[src/rtl/wave_source_pkg.sv]
// ---------------------------------------------------------------------------
// wave_source_pkg
//   Types and widths that the triangle-wave source and its step helper share.
//   WS_IW : signed internal width. It holds V +/- S for any 16-bit A and S
//           without overflow.
//   WS_AW : width of the amplitude and step inputs.
// ---------------------------------------------------------------------------
package wave_source_pkg;

    localparam int WS_IW = 18;
    localparam int WS_AW = 16;

    typedef enum logic [1:0] {
        IDLE = 2'd0,
        RISE = 2'd1,
        FALL = 2'd2
    } ws_state_t;

    typedef logic signed [WS_IW-1:0] ws_val_t;

    // Run configuration. It is captured on leaving IDLE and frozen for the whole run.
    typedef struct packed {
        logic [WS_AW-1:0] amp;
        logic [WS_AW-1:0] step;
    } ws_cfg_t;

    // Zero-extends an unsigned 16-bit quantity into the signed internal domain.
    function automatic ws_val_t ws_widen(input logic [WS_AW-1:0] x);
        return ws_val_t'({{(WS_IW-WS_AW){1'b0}}, x});
    endfunction

endpackage

[src/rtl/ws_clamp_step.sv]
// ---------------------------------------------------------------------------
// ws_clamp_step
//   Combinational next-sample calculator for the triangle wave.
//   Ports:
//     v       : current sample (signed, internal width)
//     s       : step magnitude (non-negative)
//     a       : peak magnitude (non-negative)
//     falling : 1 = moving toward -a, 0 = moving toward +a
//     v_next  : next sample, clamped to +/-a at the peaks
//     turn    : 1 when the clamp was hit and the direction must flip
// ---------------------------------------------------------------------------
module ws_clamp_step
    import wave_source_pkg::*;
(
    input  ws_val_t v,
    input  ws_val_t s,
    input  ws_val_t a,
    input  logic    falling,
    output ws_val_t v_next,
    output logic    turn
);

    ws_val_t sum;
    ws_val_t diff;
    ws_val_t neg_a;

    always_comb begin
        sum    = v + s;
        diff   = v - s;
        neg_a  = -a;
        v_next = sum;
        turn   = 1'b0;
        if (falling) begin
            v_next = diff;
            // Use <= so that landing exactly on -a also counts as the peak.
            if (diff <= neg_a) begin
                v_next = neg_a;
                turn   = 1'b1;
            end
        end else if (sum >= a) begin
            v_next = a;
            turn   = 1'b1;
        end
    end

endmodule

[src/rtl/wave_source.sv]
// ---------------------------------------------------------------------------
// wave_source
//   Triangle-wave generator with an AXI-Stream master output. Once enabled,
//   it emits 0 and then ramps by +/-S between +A and -A. It advances one
//   sample per accepted beat.
//   Ports:
//     SYS_aclk      : clock, rising edge
//     SYS_reset     : synchronous, active-high reset
//     WS_enable     : run request. Dropping it ends the run after the current beat
//     WS_amplitude  : peak magnitude A, sampled only when leaving IDLE
//     WS_step       : per-beat increment S, sampled only when leaving IDLE
//     M_AXIS_tready : downstream ready
//     M_AXIS_tvalid : sample valid
//     M_AXIS_tdata  : signed sample, sign-extended to AXIS_TDATA_WIDTH
//     M_AXIS_tuser  : sign-change mark. Present only with WS_SIGN_MARK_EN
//   Build option:
//     WS_SIGN_MARK_EN : adds M_AXIS_tuser and the sign-history register.
//   AXIS_TDATA_WIDTH must be at least 18.
// ---------------------------------------------------------------------------
module wave_source
    import wave_source_pkg::*;
#(
    parameter int AXIS_TDATA_WIDTH = 32
) (
    input  logic                        SYS_aclk,
    input  logic                        SYS_reset,
    input  logic                        WS_enable,
    input  logic [WS_AW-1:0]            WS_amplitude,
    input  logic [WS_AW-1:0]            WS_step,
    input  logic                        M_AXIS_tready,
    output logic                        M_AXIS_tvalid,
`ifdef WS_SIGN_MARK_EN
    output logic                        M_AXIS_tuser,
`endif
    output logic [AXIS_TDATA_WIDTH-1:0] M_AXIS_tdata
);

    ws_state_t state_q, state_d;
    ws_val_t   v_q, v_d;
    logic      vld_q, vld_d;
    ws_cfg_t   cfg_q, cfg_d;

    ws_val_t   v_next;
    logic      turn;
    logic      accept;

`ifdef WS_SIGN_MARK_EN
    // Sign of the last accepted beat. hist_vld_q is clear until the first
    // beat of a run has been accepted, so that beat is never marked.
    logic      hist_vld_q, hist_vld_d;
    logic      hist_neg_q, hist_neg_d;
`endif

    assign accept = vld_q & M_AXIS_tready;

    ws_clamp_step u_step (
        .v       (v_q),
        .s       (ws_widen(cfg_q.step)),
        .a       (ws_widen(cfg_q.amp)),
        .falling (state_q == FALL),
        .v_next  (v_next),
        .turn    (turn)
    );

    always_comb begin
        state_d = state_q;
        v_d     = v_q;
        vld_d   = vld_q;
        cfg_d   = cfg_q;
`ifdef WS_SIGN_MARK_EN
        hist_vld_d = hist_vld_q;
        hist_neg_d = hist_neg_q;
`endif
        case (state_q)
            IDLE: begin
                vld_d = 1'b0;
                v_d   = '0;
`ifdef WS_SIGN_MARK_EN
                hist_vld_d = 1'b0;
                hist_neg_d = 1'b0;
`endif
                if (WS_enable) begin
                    cfg_d   = '{amp: WS_amplitude, step: WS_step};
                    state_d = RISE;
                    vld_d   = 1'b1;
                end
            end
            RISE, FALL: begin
                // Nothing moves while the beat is stalled. A dropped enable
                // takes effect only when the current beat is accepted.
                if (accept) begin
                    if (!WS_enable) begin
                        state_d = IDLE;
                        vld_d   = 1'b0;
                        v_d     = '0;
`ifdef WS_SIGN_MARK_EN
                        hist_vld_d = 1'b0;
                        hist_neg_d = 1'b0;
`endif
                    end else begin
                        v_d = v_next;
                        if (turn)
                            state_d = (state_q == RISE) ? FALL : RISE;
`ifdef WS_SIGN_MARK_EN
                        hist_vld_d = 1'b1;
                        hist_neg_d = v_q[WS_IW-1];
`endif
                    end
                end
            end
            default: begin
                state_d = IDLE;
                vld_d   = 1'b0;
                v_d     = '0;
            end
        endcase
    end

    always_ff @(posedge SYS_aclk) begin
        if (SYS_reset) begin
            state_q <= IDLE;
            v_q     <= '0;
            vld_q   <= 1'b0;
            cfg_q   <= '0;
`ifdef WS_SIGN_MARK_EN
            hist_vld_q <= 1'b0;
            hist_neg_q <= 1'b0;
`endif
        end else begin
            state_q <= state_d;
            v_q     <= v_d;
            vld_q   <= vld_d;
            cfg_q   <= cfg_d;
`ifdef WS_SIGN_MARK_EN
            hist_vld_q <= hist_vld_d;
            hist_neg_q <= hist_neg_d;
`endif
        end
    end

    assign M_AXIS_tvalid = vld_q;
    // v_q is signed, so the size cast sign-extends it.
    assign M_AXIS_tdata  = AXIS_TDATA_WIDTH'(v_q);
`ifdef WS_SIGN_MARK_EN
    // tuser is derived from registered state only, so it holds through a stall.
    assign M_AXIS_tuser  = hist_vld_q & (hist_neg_q ^ v_q[WS_IW-1]);
`endif

endmodule

[config.mk]
export PLATFORM = ihp-sg13g2
export DESIGN_NAME = wave_source
export DESIGN_NICKNAME = d
export VERILOG_FILES = /design/src/rtl/wave_source_pkg.sv /design/src/rtl/ws_clamp_step.sv /design/src/rtl/wave_source.sv
export SDC_FILE = /design/constraint.sdc
export NUM_CORES = 1
export LEC_CHECK = 0
export ABC_CLOCK_PERIOD_IN_PS = 3100
export BUFFER_PORTS_ARGS = -buffer_cell sg13g2_buf_2
export CAP_MARGIN = 20
export CORE_AREA = 18 18 167 170
export DETAILED_ROUTE_END_ITERATION = 10
export DIE_AREA = 0 0 185 188
export HOLD_SLACK_MARGIN = 0.05
export PLACE_DENSITY = 0.79
export SLEW_MARGIN = 5
export SYNTH_ARGS = -nofsm -noshare
export SYNTH_HDL_FRONTEND = slang
export SYNTH_HIERARCHICAL = 1
export SYNTH_SLANG_ARGS = --single-unit
[constraint.sdc]
create_clock -name SYS_aclk -period 3.1 [get_ports SYS_aclk]
set_clock_uncertainty 0.05 [all_clocks]
set_input_delay 0.31 -clock SYS_aclk [delete_from_list [all_inputs] [get_ports SYS_aclk]]
set_output_delay 0.31 -clock SYS_aclk [all_outputs]
set_load 0.005 [all_outputs]
# Yosys cells after proc, flatten, opt, wreduce, memory -nomap -nowiden
# Index checks and enable logic that the tools add are counted.
word_totals:
  ff_bits: 53
  latchBits: 0
  mem_bits_rw: 0
  romBits: 0
  inputBits: 36
  output_inout_bits: 33
  elab_cells: 41
  memories: 0
classes:
  add_sub_neg: 3
  mul: 0
  div_mod_pow: 0
  order_cmp: 2
  n_eq_ne: 6
  shifts: 0
  muxes: 17
  bitwise: 2
  reduce_logical: 6
ops:
  columns: ["op", "n"]
  rows:
  - ["2-to-1 mux 18 bit", 4]
  - ["adder 18 x 17 -> 18 bit", 1]
  - ["greater-or-equal comparator 18 x 17 -> 1 bit", 1]
  - ["<= comparator 18 bit", 1]
  - ["negator 16 -> 18 bit", 1]
  - ["subtractor 18 x 17 -> 18 bit", 1]
  - ["2-to-1 mux 2 bit", 5]
  - ["2-to-1 mux 1 bit", 6]
  - ["inequality test 2 bit (second input constant)", 3]
  - ["one-hot mux 2 bit (2 select lines)", 1]
  - ["AND reduction 2 bit", 2]
  - ["OR reduction 2 bit", 2]
  - ["inequality test 3 bit (second input constant)", 1]
  - ["AND reduction 3 bit", 1]
  - ["equality test 2 x 1 -> 1 bit (second input constant)", 1]
  - ["equality test 2 bit (second input constant)", 1]
  - ["logical NOT 2 bit", 1]
  - ["one-hot mux 1 bit (2 select lines)", 1]
  - ["AND 1 bit", 1]
  - ["NOT 1 bit", 1]

# Longest topological paths before layout
# Gate-level depths: netlist (run 1).
depth:
  word_depth: 8
  depth_mapped: 24
  ltp_nobuf: 16

# Modules after synthesis
# Netlist (run 1), hierarchy kept.
by_module_without_submodules:
  columns: ["module", "instances", "cells_per_inst", "area_per_inst_um2", "seq_area_each_um2"]
  rows:
  - ["ws_clamp_step", 1, 786, 7726.8, 0.0]
  - ["wave_source", 1, 268, 4719.3, 2596.4]

# Worst setup path before layout (run 1)
# Ideal clock, no wire load.
synth_path:
  path_type: "flip-flop to flip-flop"
  from: "register cfg_q[0] (netlist bit)"
  to: "register state_q[0]"
  setup_time_ns: 0.127
  t_arrival_ns: 2.726
  t_required_ns: 2.923
  slack_ns: 0.197
  stages_incl_launch_ff: 24
  n_path_buf: 8
  synth_period_minus_slack_ns: 2.903
  cell_sequence: "dfrbpq_1 > buf_8 > nor2b_1 > o21ai_1 > buf_2 > a21o_1 > buf_2 > and4_1 > buf_4 > nor4_1 > nor4_2 > a221oi_1 > buf_4 > a21o_1 > nand3_1 > buf_2 > a22oi_1 > buf_2 > nand3_1 > buf_4 > a22oi_1 > mux2_2 > a21o_1 > o21ai_1"
synth_between:
  elab_chain_cells: 6
  word_cells_on_any_way: 9
  classes_between: "2 x add/sub; 2 x order compare; 1 x eq/ne; 3 x mux; 1 x reduce/logical"
synth_lines:
  columns: ["item", "line", "rtl"]
  rows:
  - ["from (decl)", "wave_source.sv:41", "ws_cfg_t cfg_q, cfg_d;"]
  - ["from (signal assigned)", "wave_source.sv:133", "cfg_q <= cfg_d;"]
  - ["adder 18 x 17 -> 18 bit or subtractor 18 x 17 -> 18 bit (tied branches)", "ws_clamp_step.sv:28, ws_clamp_step.sv:29", null]
  - ["greater-or-equal comparator 18 x 17 -> 1 bit or <= comparator 18 bit (tied branches)", "ws_clamp_step.sv:40, ws_clamp_step.sv:36", null]
  - ["2-to-1 mux 1 bit, on equally long branches", "ws_clamp_step.sv:40, ws_clamp_step.sv:36", null]
  - ["2-to-1 mux 1 bit *", "ws_clamp_step.sv:33", "if (falling) begin"]
  - ["named net turn", "wave_source.sv:44", "logic turn;"]
  - ["inequality test 3 bit (no source line) *", null, null]
  - ["AND reduction 3 bit (no source line) *", null, null]
  - ["to (signal assigned)", "wave_source.sv:130", "state_q <= state_d;"]
  - ["to (decl)", "wave_source.sv:38", "ws_state_t state_q, state_d;"]
# Mark *: on every way through the listed nets, which the timed path passes. The rest lies on a longest branch.
# A chain may end at the register's enable or synchronous reset.

# Worst setup path in the final report (run 1)
# Same ends and word-level chain as after synthesis.

==> impl_metrics.ini, run 1 <==
[status]
outcome = finished, final reports clean

[placement]
place_area_um2 = 13100
place.gp.congestion = 0.529
preCtsSetupSlack_ps = -31.3
dp_cells = 1177
dp_hpwl_mm = 23.5
io_buffers = 68

[sta]
finalSetupTns_ps = 0
drv_fanout = 0
hold_ws_ps = 253
timing.final.crit_share = 0.973
hold_violations = 0
setup_viol = 0
fmax_ghz = 0.331
slew_headroom = 0.866
fin_crit_ps = 3020
tightest_slew_ps = 336
final-max-slew-violation-count = 0
layout_setup_ws_ps = 82.6

[synthesis]
syn_area_per_cell_um2 = 11.8
ys_ff_latch = 53
synth_cell_types = 40
synth_area_um2 = 12400
yosys_warnings = 4
synth_seq_area_share = 0.209
synthCells = 1054

[worst_setup_path]
cp_slowest_cell = dfrbpq_2
cpPeakStageDelay_ps = 220
required_ps = 3100
end_kind = flop
cp_top_family = compound AO/OA/AOI/OAI gates
path_max_fanout = 8
critPathLaunchType = flop
critical_path_arrival_ps = 3010
crit_chain = nor2b_1 -> o21ai_1 -> buf_2 -> nand2_1 -> a221oi_1 -> a21oi_2 -> xnor2_1 -> buf_2 -> nor2_1 -> a221oi_1 -> nand4_1 -> and4_1 -> o21ai_1 -> nand3_1 -> buf_1 -> a22oi_1 -> buf_2 -> mux2_2 -> a21o_1 -> o21ai_1
critPathBufInv = 4
crit_type = reg2reg

[clock_tree]
cts_tree = done
cts-root-buf = buf_8
clk_latency_ps = 180
clockBufferDepth = 2
cts_buffers = 9
cts_htree_levels = 3
cts.clk_slew.worst_paths_ps = 30
clock-sinks = 53

[finish]
final_cell_count_no_fill = 1246
layout-drive-gt1-share = 0.124
syn2layout_area_growth_pct = 12.3
final_area_um2 = 14000
nNetsFinal = 1281
antenna_cells = 0
fillers = 1228

[die]
fp.dieArea_um2 = 34800
die_w_um = 185
tap-cell-count = 0
boundaryPins = 69
start_util = 0.569
fp.dieH_um = 188
row_count = 39
coreArea_um2 = 21900

[global_routing]
grt.overflow.total = 0
grt_pass1_wl_mm = 45.3
antenna_found_initial = 0
grt_use_total = 0.108
grt_pass1_vias = 7441
grt_max_degree = 11

[route]
vias_per_cell = 6.50
route.detailed.drc = 0
routed_wl_mm = 30.0
drt_first_pass_iters = 5
wl_metal2_mm = 14.4
wl_per_cell_um = 24.0
wl_metal3_mm = 13.6
dr_wl_metal4_mm = 1.86
num_vias = 8095
drtIter0Drc = 631
ant_nets = 0

[job]
drv_cap = 0

[pwr]
ir_worst_vdd_v = 0.00310
leakage_nw = 547
power.density_nw_per_um2 = 166

[hold_path]
holdCritPathClass = in2reg
cells in the mapped netlist:
master | count | area [um^2]
buf_4 | 13 | 189
xnor2_1 | 38 | 552
a21oi_2 | 11 | 160
buf_16 | 1 | 45.4
nor4_2 | 1 | 21.8
mux2_1 | 19 | 345
a221oi_1 | 37 | 537
nor2b_2 | 3 | 38.1
nor4_1 | 17 | 185
nor2_2 | 3 | 32.7
a22oi_1 | 18 | 195
tielo | 1 | 7.26
nand2b_2 | 1 | 14.5
nand2b_1 | 29 | 263
xor2_1 | 18 | 261
a21o_1 | 16 | 203
nand4_1 | 7 | 76.2
dfrbpq_1 | 53 | 2600
o21ai_1 | 115 | 1040
nor2_1 | 82 | 595
nand3b_1 | 5 | 63.5
or2_2 | 1 | 10.9
nand2_1 | 91 | 660
nor3_1 | 40 | 363
or3_1 | 17 | 216
mux2_2 | 1 | 20.0
or2_1 | 18 | 163
and3_1 | 12 | 152
inv_1 | 37 | 201
and4_1 | 7 | 102
nand3_1 | 87 | 789
or4_1 | 4 | 58.1
tiehi | 1 | 7.26
buf_2 | 19 | 172
a21oi_1 | 100 | 907
and2_1 | 22 | 200
inv_2 | 1 | 7.26
buf_8 | 10 | 236
nor2b_1 | 25 | 227
buf_1 | 73 | 530
power breakdown:
group	switching, mW	total, mW	internal [mW]
Clock	0.186	0.404	0.217
Combinational	0.534	0.918	0.384
Sequential	0.0343	1.00	0.967
worst register-to-register path: stages, from the launching register on:
cell,delay (ps)
dfrbpq_2,220
nor2b_1,100
o21ai_1,180
buf_2,150
nand2_1,70
a221oi_1,200
a21oi_2,120
xnor2_1,160
buf_2,140
nor2_1,50
a221oi_1,150
nand4_1,160
and4_1,160
o21ai_1,140
nand3_1,160
buf_1,100
a22oi_1,70
buf_2,130
mux2_2,190
a21o_1,110
o21ai_1,80
cells by family (layout without fill, tap and decap cells):
| kind of cell | after synthesis | count (layout) | synth area share |
|---|---|---|---|
| XOR/XNOR | 56 | 56 | 0.0653 |
| buffers and inverters | 154 | 285 | 0.111 |
| flip-flops | 53 | 53 | 0.209 |
| AND/OR/NAND/NOR | 472 | 472 | 0.340 |
| other | 2 | 63 | 0.00117 |
| AO/OA/AOI/OAI | 297 | 297 | 0.245 |
| multiplexers | 20 | 20 | 0.0293 |
registers in the layout, summed over array words and instances (netlist names):
signal and flops:
cfg_q 32, v_q 18, M_AXIS_tvalid 1, state_q 2
final cells by class:
| type | instances | area [um^2] | area share |
|---|---|---|---|
| Multi-Input combinational cell | 845 | 8570 | 0.613 |
| Sequential cell | 53 | 2610 | 0.187 |
| Timing Repair Buffer | 235 | 1900 | 0.136 |
| Tie cell | 63 | 457 | 0.0327 |
| Clock buffer | 9 | 212 | 0.0152 |
| Inverter | 38 | 210 | 0.0151 |
| Clock inverter | 3 | 16.3 | 0.00117 |
placed cells by master (no fill, tap or decap), types with 22 or more instances in the layout:
cell type and instances:
a21oi_1 94, a221oi_1 37, and2_1 22, buf_1 141, buf_2 91, dfrbpq_1 46
inv_1 39, nand2_1 89, nand2b_1 27, nand3_1 87, nor2_1 81, nor2b_1 25
nor3_1 35, o21ai_1 115, tiehi 53, xnor2_1 38
worst paths after layout:
check | startpoint | to | slack (ps) | cells after the start
setup / recovery | cfg_q[0] | state_q[0] | 80 | 20
setup reg to reg | cfg_q[0] | state_q[0] | 80 | 20
hold reg to reg | cfg_q[16] | cfg_q[16] | 290 | 2
hold / removal | WS_step[1] | cfg_q[1] | 250 | 3
per-stage QoR:
stage	util	power, mW
6_report	0.639	2.32
5_1_grt	0.639	2.43
4_1_cts	0.613	2.24
3_5_place_dp	0.601	1.83
3_3_place_gp	0.601	1.81
2_1_floorplan	-	1.69
layer usage:
layer / vias up / track usage / part of all wire
Metal1: 4040 / - / -
Metal2: 3684 / 0.251 / 0.48
Metal3: 369 / 0.186 / 0.46
Metal4: 2 / 0.00176 / 0.062
Metal5: - / 0 / 0.00037
timing repair:
item                                    in CTS  in global routing
hold buffers                                 0                  0
pin swaps                                    2                 37
gates cloned                                 0                  0
endpoints found under the setup margin      14                 19
resized for setup                            3                 44
setup buffers                                1                 56
No activity file was read; power rests on OpenSTA's default activity.
==> run 2: changes to the inputs <==
PLACE_DENSITY = default   (was 0.79)
PLACE_DENSITY_LB_ADDON = 0.25   (was default)
==> impl_metrics.ini, run 2 (synthesis results as in run 1) <==
[finish]
nNetsFinal = 1303
layout_common_cells = 158 x buf_1, 115 x o21ai_1, 92 x buf_2
final_cell_count_no_fill = 1268
antenna_cells = 0
syn2layout_area_growth_pct = 14.8
largest_reg_flops = 32
reg.largest.list = cfg_q (32), v_q (18), state_q (2)
layout-drive-gt1-share = 0.142
fillers = 1243
final_util = 0.653
top_register = cfg_q
final_common_cell = buf_1

[route]
drt_first_pass_iters = 5
drtIter0Drc = 574
ant_nets = 0
route.detailed.drc = 0
wl_metal2_mm = 14.4
vias_per_cell = 6.44
dr_wl_metal4_mm = 2.08
wl_per_cell_um = 24.0
num_vias = 8165
wl_metal3_mm = 13.9
routed_wl_mm = 30.5

[sta]
fin_crit_ps = 2990
finalSetupTns_ps = 0
drv_fanout = 0
fmax_ghz = 0.335
hold_violations = 0
layout_setup_ws_ps = 112
tightest_slew_ps = 376
timing.final.crit_share = 0.964
final-max-slew-violation-count = 0
slew_headroom = 0.850
hold_ws_ps = 226
setup_viol = 0

[global_routing]
grt_max_degree = 11
grtUsagemetal2 = 0.259
grt.busiest_layer = Metal2
antenna_found_initial = 0
grt_pass1_vias = 7505
gr-usage-metal3 = 0.189
grt.overflow.total = 0
gr-usage-metal4 = 0.00201
grt_pass1_wl_mm = 46.1
grt_use_total = 0.111

[die]
start_util = 0.569
coreArea_um2 = 21900
fp.dieArea_um2 = 34800
die_w_um = 185
tap-cell-count = 0
fp.dieH_um = 188
boundaryPins = 69
row_count = 39

[clock_tree]
cts_buffers = 9
clk_latency_ps = 190
clockBufferDepth = 2
clock-sinks = 53
cts_tree = done
cts-root-buf = buf_8
cts_htree_levels = 3
cts.clk_slew.worst_paths_ps = 40

[pwr]
power.density_nw_per_um2 = 165
leakage_nw = 528
ir_worst_vdd_v = 0.00585

[hold_path]
min_from = SYS_reset
hold_end = cfg_q[11]
holdCritPathClass = in2reg
hold_depth = 2

[worst_setup_path]
crit_type = reg2reg
path_max_fanout = 8
required_ps = 3100
rrSetupSlack_ps = 110
r2r_start = v_q[1]
r2r_end = v_q[0]
end_kind = flop
critical_path_arrival_ps = 2990
critPathLaunchType = flop
startpoint = v_q[1]
reg2reg_depth = 20

[placement]
preCtsSetupSlack_ps = -3.74
place.gp.congestion = 0.536
dp_cells = 1198
dp_hpwl_mm = 24.0
io_buffers = 68

[status]
outcome = finished, final reports clean

[job]
drv_cap = 0
-- run 2: changes by cell type in the layout (fill, tap and decap cells not counted), sizes merged --
cell / before / now
buf: 244 / 266
-- run 2: metrics by stage --
step	cell area [um^2]	power, mW
after floorplan	12900	1.69
after global placement	13300	1.84
after detailed placement	13300	1.86
after CTS	13600	2.27
after global routing	14300	2.48
final	14300	2.36
-- run 2: worst max-delay path by stage --
stage | endpoint | slack [ps]
CTS | v_q[1] | 20
global route | v_q[0] | -80
detailed placement | v_q[1] | -4
finish | v_q[0] | 110
global placement | v_q[3] | 80
floorplan | state_q[0] | 200
-- run 2: worst max-delay path: stages (launching register included) --
cell and delay, ps:
dfrbpq_2 220, buf_2 110, xor2_1 210, buf_2 160, a21oi_2 80, nor4_2 130
a221oi_1 140, a221oi_1 190, nor3_2 80, o21ai_1 80, a221oi_1 110, or3_1 200
a22oi_1 110, and3_2 170, o21ai_1 110, buf_1 90, a22oi_1 170, buf_2 140
mux2_1 100, nand3_1 100, a21oi_2 100
-- run 2: final cells by class --
| type | instances | area (um^2) | area share |
|---|---|---|---|
| Multi-Input combinational cell | 845 | 8660 | 0.606 |
| Inverter | 38 | 210 | 0.0147 |
| Clock inverter | 3 | 16.3 | 0.00114 |
| Clock buffer | 9 | 212 | 0.0149 |
| Timing Repair Buffer | 257 | 2110 | 0.148 |
| Sequential cell | 53 | 2620 | 0.183 |
| Tie cell | 63 | 457 | 0.0320 |
-- run 2: repair_timing --
action / in CTS / in global routing
setup endpoints to repair: 5 / 19
cloned: 0 / 0
pin swaps: 0 / 54
setup buffers: 0 / 58
gates resized for setup: 3 / 67
hold buffers: 0 / 0
-- run 2: metal layers --
layer / vias to the layer above / share of wire
Metal1: 4093 / -
Metal2: 3676 / 0.47
Metal3: 380 / 0.46
Metal4: 16 / 0.068
Metal5: - / 0.0025
-- run 2: power by group --
part           switching (mW)  total (mW)  internal (mW)
registers              0.0316        1.00          0.968
logic                   0.551       0.955          0.404
clock network           0.186       0.404          0.217
==> run 3: changes to the inputs <==
CORE_AREA = 18 18 144 197   (was 18 18 167 170)
DIE_AREA = 0 0 162 215   (was 0 0 185 188)
==> impl_metrics.ini, run 3 (synthesis results as in run 1) <==
[status]
outcome = finished, final reports clean

[sta]
final-max-slew-violation-count = 0
fin_crit_ps = 3000
setup_viol = 0
drv_fanout = 0
hold_violations = 0
slew_headroom = 0.840
layout_setup_ws_ps = 98.1
timing.final.crit_share = 0.968
tightest_slew_ps = 402
fmax_ghz = 0.333
hold_ws_ps = 236

[finish]
layout-drive-gt1-share = 0.120
final_util = 0.627
top_register = cfg_q
antenna_cells = 0
final_area_um2 = 14000
reg.largest.list = cfg_q (32), v_q (18), state_q (2)
syn2layout_area_growth_pct = 12.6
layout_common_cells = 148 x buf_1, 115 x o21ai_1, 95 x a21oi_1
nNetsFinal = 1286
final_common_cell = buf_1
largest_reg_flops = 32

[pwr]
leakage_nw = 557
combPwrFrac = 0.401
swShare = 0.326
internal-power_mw = 1.58
power.density_nw_per_um2 = 167
ir_worst_vdd_v = 0.00659
power.switching_uw = 766
clock_power_share = 0.176
seqPwrFrac = 0.424
finalPower_mw = 2.35

[route]
drt_first_pass_iters = 5
drtIter0Drc = 789
routed_wl_mm = 31.2
vias_per_cell = 6.65
ant_nets = 0
num_vias = 8319
route.detailed.drc = 0
wl_per_cell_um = 24.9

[clock_tree]
clockBufferDepth = 2
cts_tree = done
cts-root-buf = buf_8
clk_latency_ps = 190
cts_htree_levels = 3
cts_buffers = 9
holdBufCountCts = 0
clock-sinks = 53
cts.clk_slew.worst_paths_ps = 30

[global_routing]
grt_use_total = 0.118
grt_pass1_vias = 7263
antenna_found_initial = 0
grt.overflow.total = 0
grt_max_degree = 11
grt_pass1_wl_mm = 47.3

[worst_setup_path]
crit_type = reg2reg
critical_path_arrival_ps = 3000
rrSetupSlack_ps = 100
end_kind = flop
required_ps = 3100
critPathLaunchType = flop
path_max_fanout = 7

[die]
fp.dieArea_um2 = 34800
die_w_um = 162
tap-cell-count = 0
fp.dieH_um = 215
start_util = 0.557
coreArea_um2 = 22300
boundaryPins = 69
row_count = 47

[placement]
io_buffers = 68
place_area_um2 = 13400
dp_hpwl_mm = 25.4
place.gp.congestion = 0.532
preCtsSetupSlack_ps = 63.8

[job]
drv_cap = 0

[hold_path]
holdCritPathClass = in2reg
-- run 3: what timing repair did --
| action | CTS | global route |
|---|---|---|
| gates resized for setup | 0 | 39 |
| setup endpoints to repair | 0 | 19 |
| setup buffers | 0 | 31 |
| hold endpoints to repair | 0 | 0 |
-- run 3: path summary, 6_finish.rpt --
kind | start | endpoint | cells after the start
worst max-delay path | cfg_q[4] | v_q[1] | 18
worst min-delay path | SYS_reset | state_q[1] | 2
worst max register to register | cfg_q[4] | v_q[1] | 18
worst min register to register | cfg_q[5] | cfg_q[5] | 2
-- run 3: power groups by stage --
| stage | sequential [mW] | clock [mW] | combinational (mW) |
|---|---|---|---|
| 2_1_floorplan | 0.986 | 0 | 0.703 |
| 3_3_place_gp | 1.00 | 0 | 0.861 |
| 3_5_place_dp | 1.00 | 0 | 0.867 |
| 4_1_cts | 0.993 | 0.420 | 0.871 |
| 5_1_grt | 0.998 | 0.447 | 1.02 |
| 6_report | 0.994 | 0.413 | 0.941 |
-- run 3: cell type report --
cell class / instances / area (um^2)
inverter: 38 / 210
clock inverter: 3 / 16.3
sequential: 53 / 2620
tie: 63 / 457
fill: 1354 / 8320
timing repair buffer: 240 / 1970
multi-input combinational: 845 / 8530
clock buffer: 9 / 212
-- run 3: worst max-delay path, cell delays in order, from the launching register on --
cell and delay (ps):
dfrbpq_2 210, nand2b_2 140, a221oi_1 260, or3_1 150, and3_2 190, buf_1 110, nor3_1 50, or2_1 110
mux2_1 180, nand3_1 120, a221oi_1 180, o21ai_1 90, o21ai_1 160, nand3_1 190, buf_2 160, and3_1 90
nor4_1 200, nand3_1 140, a21oi_1 90
-- run 3: routing by layer --
metal | vias up | routed length [um] | GRT usage
Metal5 | - | 60 | 0
Metal4 | 8 | 3920 | 0.0151
Metal3 | 509 | 10600 | 0.142
Metal2 | 3745 | 16500 | 0.340
Metal1 | 4057 | - | -
-- run 3: through the flow --
step	cells	setup TNS, ps
global placement	1209	0
finish	1251	0
floorplan	1115	0
CTS	1221	0
detailed placement	1209	0
global route	1251	-390
